$ cat config.mk
export PLATFORM = ihp-sg13g2
export DESIGN_NAME = updown_mod_counter
export DESIGN_NICKNAME = d
export VERILOG_FILES = /design/src/rtl/updown_mod_counter.sv
export SDC_FILE = /design/constraint.sdc
export NUM_CORES = 1
export LEC_CHECK = 0
export BUFFER_PORTS_ARGS = -buffer_cell sg13g2_buf_2
export CORE_MARGIN = 22
export CORE_UTILIZATION = 40
export CTS_CLUSTER_SIZE = 4
export DETAILED_ROUTE_END_ITERATION = 16
export SYNTH_ARGS = -nofsm -noshare
export SYNTH_HDL_FRONTEND = slang
export SYNTH_SLANG_ARGS = --single-unit
$ cat constraint.sdc
create_clock -name clk -period 1.7 [get_ports clk]
set_input_delay 0.34 -clock clk [delete_from_list [all_inputs] [get_ports clk]]
set_output_delay 0.34 -clock clk [all_outputs]
set_load 0.01 [all_outputs]
$ cat src/rtl/updown_mod_counter.sv
// Up/down modulo counter with a terminal count MAX_VALUE, a clamped step, and wrap or saturate overflow.
// Optional `define UPDOWN_MOD_COUNTER_WRAPCNT_EN adds a 16-bit wrap_count output.
module updown_mod_counter #(
  parameter int WIDTH     = 8,
  parameter int MAX_VALUE = 2**WIDTH - 1,
  parameter int SATURATE  = 0
) (
  input  logic             clk,
  input  logic             reset,
  input  logic             enable,
  input  logic             up,
  input  logic             down,
  input  logic             load,
  input  logic [WIDTH-1:0] load_value,
  input  logic [WIDTH-1:0] step,
  output logic [WIDTH-1:0] counter,
  output logic             at_max,
  output logic             at_min,
`ifdef UPDOWN_MOD_COUNTER_WRAPCNT_EN
  output logic [15:0]      wrap_count,
`endif
  output logic             wrap
);

  localparam logic [WIDTH:0] MAX_EXT = (WIDTH+1)'(MAX_VALUE);
  localparam logic [WIDTH:0] MODULUS = (WIDTH+1)'(MAX_VALUE + 1);

  logic [WIDTH-1:0] counter_reg;
  logic [WIDTH-1:0] counter_next;
  logic             wrap_reg;
  logic             wrap_next;

  logic [WIDTH:0] cnt_ext;
  logic [WIDTH:0] load_ext;
  logic [WIDTH:0] step_ext;
  logic [WIDTH:0] step_eff;
  logic [WIDTH:0] up_sum;
  logic [WIDTH:0] down_wrapped;
  logic           count_req;
  logic           up_over;
  logic           down_under;

  // Everything is computed one bit wider than the counter so no sum or difference truncates.
  always_comb begin
    cnt_ext      = {1'b0, counter_reg};
    load_ext     = {1'b0, load_value};
    step_ext     = {1'b0, step};
    step_eff     = (step_ext > MAX_EXT) ? MAX_EXT : step_ext;
    up_sum       = cnt_ext + step_eff;
    down_wrapped = cnt_ext + MODULUS - step_eff;
    up_over      = up_sum > MAX_EXT;
    down_under   = step_eff > cnt_ext;
    count_req    = enable && (up ^ down) && (step_eff != '0);
  end

  always_comb begin
    counter_next = counter_reg;
    wrap_next    = 1'b0;
    if (load) begin
      counter_next = (load_ext > MAX_EXT) ? MAX_EXT[WIDTH-1:0] : load_value;
    end else if (count_req) begin
      if (up) begin
        if (up_over) begin
          wrap_next = 1'b1;
          if (SATURATE != 0) begin
            counter_next = MAX_EXT[WIDTH-1:0];
          end else begin
            counter_next = WIDTH'(up_sum - MODULUS);
          end
        end else begin
          counter_next = up_sum[WIDTH-1:0];
        end
      end else begin
        if (down_under) begin
          wrap_next = 1'b1;
          if (SATURATE != 0) begin
            counter_next = '0;
          end else begin
            counter_next = down_wrapped[WIDTH-1:0];
          end
        end else begin
          counter_next = WIDTH'(cnt_ext - step_eff);
        end
      end
    end
  end

  always_ff @(posedge clk) begin
    if (reset) begin
      counter_reg <= '0;
      wrap_reg    <= 1'b0;
    end else begin
      counter_reg <= counter_next;
      wrap_reg    <= wrap_next;
    end
  end

  assign counter = counter_reg;
  assign wrap    = wrap_reg;
  assign at_max  = ({1'b0, counter_reg} == MAX_EXT);
  assign at_min  = (counter_reg == '0);

`ifdef UPDOWN_MOD_COUNTER_WRAPCNT_EN
  logic [15:0] wrap_count_reg;

  // Counts edges that produce a wrap pulse; load never produces one.
  always_ff @(posedge clk) begin
    if (reset) begin
      wrap_count_reg <= '0;
    end else if (wrap_next) begin
      wrap_count_reg <= wrap_count_reg + 16'd1;
    end
  end

  assign wrap_count = wrap_count_reg;
`endif

endmodule
==> metrics.md, run 1 <==
| Metric | Value |
|---|---|
| Reg2reg end | wrap |
| Overflow after GRT | 0 |
| Most used cell, CP | nor4_1 |
| Setup TNS | 0 ps |
| Final number of hold-violating endpoints | 0 |
| Well tap count | 0 |
| Yosys top cell by area | dfrbpq_1 |
| GRT Max-Usage Layer | Metal2 |
| Synth cell types | 31 |
| Area contributors post-synth | dfrbpq_1, o21ai_1, buf_8, nor4_1, a21oi_1 |
| Core Util, Final | 0.4565 |
| Port bufs | 32 |
| Routed Wire Length | 6079 um |
| Total Power | 0.0007037 W |
| Clk slew on worst S/H paths | around 50 ps |
| DRT Pass-1 Iters | 4 |
| Max cap viols | 0 |
| Wirelength per Cell | 22.11 um |
| Highest Clock Rate | between 600 and 700 MHz |
| First-pass GRT wire length | 10060 um |
| PD cells | 242.3 nW/um^2 |
| Synth cell count leaders | o21ai_1, nor2_1, a21oi_1, nand2_1, nor4_1 |
| Peak supply drop | 2.600 mV |
| R2r setup slk | between 150 and 200 ps |
| Die ar. | 15450 um^2 |
| Min-delay src | load_value[6] |
| Slew Viols, Final | 0 |
| Min-Delay Endpoint | counter[6] |
| Cells after synthesis | around 220 |
| GR Util All Layers | 0.05556 |
| Die X | around 120 um |
| Max H-tree Level | 1 |
| RSZ-0062 raised after global routing | false |
| Max Root-Sink Buffers | 2 |
| Syn avg cell area | 11.78 um^2 |
| Post-cts hold buffer count | 0 |
| Vias in the first global route | roughly 1.8k |
| Max-fanout violation count | 0 |
| Initial antenna violation count | 0 |
| Total CTS buffers | 3 |
| I/O pin count | 33 |
| Required @ worst endpoint | 1760 ps |
| Ys Warns | 1 |
| Most frequent cell after synthesis | o21ai_1 |
| Seq/Total Area, Yosys | 0.1709 |
| Clock Skews | 2.248 ps |
| Reg2Reg Depth | 8 |
| Clock Sinks | 9 |
| Slew HR | 0.8867 |
| Synth Register Bits | 9 |
| Tcrit/Tclk final | 0.8866 |
| Post-CTS Setup Bufs | 0 |
| Post-CTS sizing | 0 |
| Yosys top cell area share | 0.1709 |
| Grt Metal3 use | 0.09230 |
| Crit-path slowest cell | dfrbpq_1 |
| Ys flop type | dfrbpq_1 |
| Share of layout cells above drive strength 1 | 0.1345 |
| FP Rows | 21 |
| Layout area overhead | 12.59% |
| Post-DRT Antenna Nets | 0 |
| Via count | between 1.5k and 2k |
| NumNets Final | around 300 |
| Crit-path cells | or2_1 -> a221oi_1 -> a21oi_2 -> buf_1 -> nor4_1 -> nor4_1 -> a221oi_1 -> nor4_1 |
| Actual slew at the worst max-slew pin | approximately 280 ps |
| DRC viols | 0 |
| Clock root buffer | buf_4 |
| CTS tree | done |
| Drt initial violations | 87 |
| Period minus WS final | approximately 1500 ps |
| CP Class | flop to flop |
| Worst hold path depth | 3 |
| Dpl hpwl | 4971 um |
| Core ar. | between 6000 and 7000 um^2 |
| Via/cell ratio | 6.084 |
| Total leakage power | 221.6 nW |
| Setup crit end kind | flop |
| Worst stage delay on the critical path | around 240 ps |
| Ant. Diodes | 0 |
| Synthesized cell area | 2580 um^2 |
| GRT Metal2 Usage | 0.1329 |
| Largest net degree at the start of global routing | 9 |
| Die height | 124.3 um |
| CP Launch Type | flop |
| Final setup vio count | 0 |
| Initial core utilization | 0.4055 |
| Status | completed |
| Crit path max fanout | 8 |
| Routing usage on Metal4 | 0.002139 |
| Flip-flop count of the largest register after layout | 8 |
| Hold Crit Class | input port to flop |
| Reg-to-Reg Start | counter[1] |
| Worst EP arrival | roughly 1600 ps |
| GPL Wtd Cong | 0.5078 |
| Clock Latency Late Sink | 170 ps |
cells in the final DEF (no fill, tap or decap), drive strengths merged, types with 4 or more instances in the layout:
cell type and n:
a221oi 7, nor4 15, o21ai 19, and2 8, inv 14, nand4 7, nand3 12, nor2b 11
nor3 8, nand2 15, or2 6, nor2 18, a22oi 5, a21o 6, tiehi 9, xnor2 5
a21oi 18, dfrbpq 9, or3 4, nand2b 10, buf 60
power by group:
part / internal [W] / total [W] / switching [W]
registers: 0.000304 / 0.000318 / 0.0000140
logic: 0.000112 / 0.000256 / 0.000145
clock network: 0.0000668 / 0.000129 / 0.0000620
cell families (layout without fill, tap and decap cells):
logic type	Yosys count	after routing	share of synthesized area
and+or+nand+nor	121	121	0.4353
AOI/OAI and AO/OA	55	55	0.2222
buffers and inverters	26	74	0.1266
DFF	9	9	0.1709
xor gates and xnor gates	5	5	0.02813
muxes	2	2	0.01407
other	1	9	0.002813
per-stage QoR:
step                setup slack, ps  cells  instance area [um^2]  hold WS [ps]
floorplan                     60.95    227                  2638         382.8
global placement              75.51    271                  2856         398.6
detailed placement            32.61    271                  2856         412.3
CTS                           204.1    275                  2905         340.1
global route                  75.32    275                  2905         336.2
finish                        192.7    275                  2905         343.2
per-layer routing:
layer	wire length, um	share of wire	vias to the layer above
Metal1	-	-	898
Metal2	3122	0.51	742
Metal3	2773	0.46	33
Metal4	183	0.030	0
Metal5	0	0	-
worst max-delay path: cells and delay by family, from the launching register on:
kind	cells	cell delay [ps]
DFF	1	240
AOI/OAI and AO/OA	3	490
buffers and inverters	1	130
and+or+nand+nor	4	520
how the worst max path moves through the flow:
stage,from,to,slack [ps],cells past startpoint
2_1_floorplan,step[1],counter[6],60,8
3_3_place_gp,step[1],counter[6],80,8
3_5_place_dp,step[1],wrap,30,9
4_1_cts,counter[1],wrap,200,8
5_1_grt,counter[2],wrap,80,8
6_report,counter[1],wrap,190,8
cell type report:
cell class / instances / area, um^2
clock buffers: 3 / 43.55
clock inverters: 1 / 5.443
fillers: 436 / 3458
inverters: 13 / 72.58
multi-input cells: 183 / 1805
flip-flops and latches: 9 / 440.9
tie cells: 9 / 65.32
repair buffers: 57 / 471.7
Power figures use the tool's default switching activity.
==> run 2, diff against run 1 <==
--- a/config.mk
+++ b/config.mk
@@ -5,6 +5,7 @@
 export SDC_FILE = /design/constraint.sdc
 export NUM_CORES = 1
 export LEC_CHECK = 0
+export ABC_AREA = 1
 export BUFFER_PORTS_ARGS = -buffer_cell sg13g2_buf_2
 export CORE_MARGIN = 22
 export CORE_UTILIZATION = 40
==> constraint.sdc (replaced) <==
create_clock -name clk -period 1.4 [get_ports clk]
set_input_delay 0.28 -clock clk [delete_from_list [all_inputs] [get_ports clk]]
set_output_delay 0.28 -clock clk [all_outputs]
set_load 0.01 [all_outputs]
==> metrics.md, run 2 <==
| Metric | Value |
|---|---|
| Status | completed |
| Clk network pwr share | 0.154 |
| Flip-flop count of the largest register after layout | 8 |
| Final number of hold-violating endpoints | 0 |
| Total Power | 0.0007023 W |
| DRC viols | 0 |
| Synth Register Bits | 9 |
| Port bufs | 32 |
| Max Root-Sink Buffers | 2 |
| Max cap viols | 0 |
| Total CTS buffers | 3 |
| Hold Crit Class | input port to flop |
| Well tap count | 0 |
| Syn avg cell area | 11.32 um^2 |
| Sw Ratio | 0.2820 |
| Via/cell ratio | 5.457 |
| Tcrit/Tclk final | 0.9056 |
| Routed Wire Length | 4310 um |
| Share of layout cells above drive strength 1 | 0.2764 |
| Layout area overhead | 23.89% |
| Synth cell count leaders | nand2_1, inv_1, nand2_2, nor2_1 |
| Peak supply drop | 3.621 mV |
| GPL Wtd Cong | 0.5281 |
| Die ar. | 11960 um^2 |
| Highest Clock Rate | 788.8 MHz |
| Drt initial violations | 67 |
| Comb pwr share | 0.296 |
| Net Switching | between 0.00015 and 0.0002 W |
| Die X | 109.4 um |
| Cells after synthesis | 151 |
| Final setup vio count | 0 |
| I/O pin count | 33 |
| DRT Pass-1 Iters | 4 |
| Wirelength per Cell | 21.66 um |
| Crit path max fanout | 8 |
| Clock Sinks | 9 |
| Yosys top cell area share | 0.2580 |
| Ys Warns | 1 |
| Synthesized cell area | 1709 um^2 |
| Vias in the first global route | 1116 |
| Overflow after GRT | 0 |
| Total leakage power | 135.2 nW |
| Clock root buffer | buf_2 |
| Clock Skews | 7.334 ps |
| GR Util All Layers | 0.05108 |
| Clk slew on worst S/H paths | 70 ps |
| Clock Latency Late Sink | 170 ps |
| Dpl hpwl | between 3000 and 4000 um |
| Yosys top cell by area | dfrbpq_1 |
| Max H-tree Level | 1 |
| Period minus WS final | ~1300 ps |
| CP Class | flop to flop |
| Area contributors post-synth | dfrbpq_1, nand2_1, nand2_2, a21oi_1, nand3_1 |
| Most frequent cell after synthesis | nand2_1 |
| FP Rows | 17 |
| RSZ-0062 raised after global routing | false |
| Slew HR | 0.9047 |
| Slew Viols, Final | 0 |
| Most common cell after layout, fill and taps aside | buf_2 |
| Required @ worst endpoint | 1450 ps |
| Placed Cells | 193 |
| Worst EP arrival | 1320 ps |
| Via count | 1086 |
| CTS tree | done |
| Register share of total power | 0.550 |
| Setup crit end kind | flop |
| PD cells | 331.7 nW/um^2 |
| Seq/Total Area, Yosys | 0.2580 |
| Die height | 109.4 um |
| Initial core utilization | 0.4074 |
| Pint | 0.0005041 W |
| Initial antenna violation count | 0 |
| Core ar. | roughly 4200 um^2 |
| Largest net degree at the start of global routing | 9 |
| Most frequent cells in the layout | buf_2, nand2_1, inv_1 |
| CP Launch Type | flop |
| Actual slew at the worst max-slew pin | 239.0 ps |
| Ant. Diodes | 0 |
| Layout Cells excl Fill | 199 |
| Post-DRT Antenna Nets | 0 |
| NumNets Final | 222 |
| Max-fanout violation count | 0 |
| First-pass GRT wire length | 6847 um |
| Ys flop type | dfrbpq_1 |
| Synth cell types | 26 |
run 2: cell count changes after synthesis, moves of 7 or more:
cell	before	now
nand2_2	0	14
nand2_1	15	24
o21ai_1	19	6
nor2b_1	11	3
nor4_1	15	4
buf_8	7	0
and2_1	8	1
nor3_1	8	0
run 2: cells by family after synthesis:
logic type                count (synthesis)  share of synthesized area
DFF                                       9                     0.2580
other                                     1                   0.004247
xor gates and xnor gates                  7                    0.05946
and+or+nand+nor                          85                     0.4406
AOI/OAI and AO/OA                        28                     0.1633
buffers and inverters                    21                    0.07432
run 2: area by class of cell:
| cell class | instances | area, um^2 |
|---|---|---|
| fill | 276 | 2077 |
| multi-input combinational | 120 | 1134 |
| sequential | 9 | 446.3 |
| timing repair buffer | 38 | 333.9 |
| inverter | 19 | 105.2 |
| tie | 9 | 65.32 |
| clock buffer | 3 | 27.22 |
| clock inverter | 1 | 5.443 |
run 2: power groups by stage:
stage	combinational (W)	clock, W	sequential (W)
finish	0.000208	0.000108	0.000386
global route	0.000230	0.000122	0.000388
CTS	0.000203	0.000112	0.000385
detailed placement	0.000201	0	0.000392
global placement	0.000196	0	0.000391
floorplan	0.000129	0	0.000390
run 2: timing repair:
action | in CTS | in global routing
setup buffers | 0 | 2
resized for setup | 0 | 3
hold buffers | 0 | 0
endpoints found under the setup margin | 0 | 4
run 2: worst max-delay path, cell delays in order (launching register included):
cell	delay [ps]
dfrbpq_2	240
xnor2_1	140
nand2_2	70
nand2_2	40
nand2_2	50
nand2_2	40
nand2_2	50
nand2_2	40
nand2_2	50
nand2_2	40
nand2_2	60
nand2_2	40
nand2_2	50
nand2_2	50
nand3_1	90
nand3_1	60
nand2_1	50
run 2: worst paths after layout:
| path | slack (ps) | cells past startpoint | endpoint | startpoint |
|---|---|---|---|---|
| worst max-delay path | 130 | 16 | counter[7] | counter[1] |
| worst max register to register | 130 | 16 | counter[7] | counter[1] |
| worst min-delay path | 300 | 2 | counter[4] | reset |
| worst min register to register | 400 | 2 | counter[2] | counter[2] |
run 2: metrics by stage:
stage / instance area [um^2] / utilization / setup slack (ps) / setup TNS [ps] / hold slack [ps]
after floorplan: 1767 / - / 208.2 / 0 / 332.7
after global placement: 2065 / 0.4922 / 35.70 / 0 / 399.5
after detailed placement: 2065 / 0.4922 / -0.7125 / -0.7125 / 411.5
after CTS: 2097 / 0.5000 / 52.46 / 0 / 290.6
after global routing: 2117 / 0.5048 / 5.494 / 0 / 299.7
final: 2117 / 0.5048 / 132.2 / 0 / 297.9
run 2: routing by layer:
metal,routed length (um),global-route usage,up-vias
Metal3,1872,0.07793,25
Metal4,100,0.002409,0
Metal2,2337,0.1313,466
Metal1,-,-,595
Metal5,0,0,-
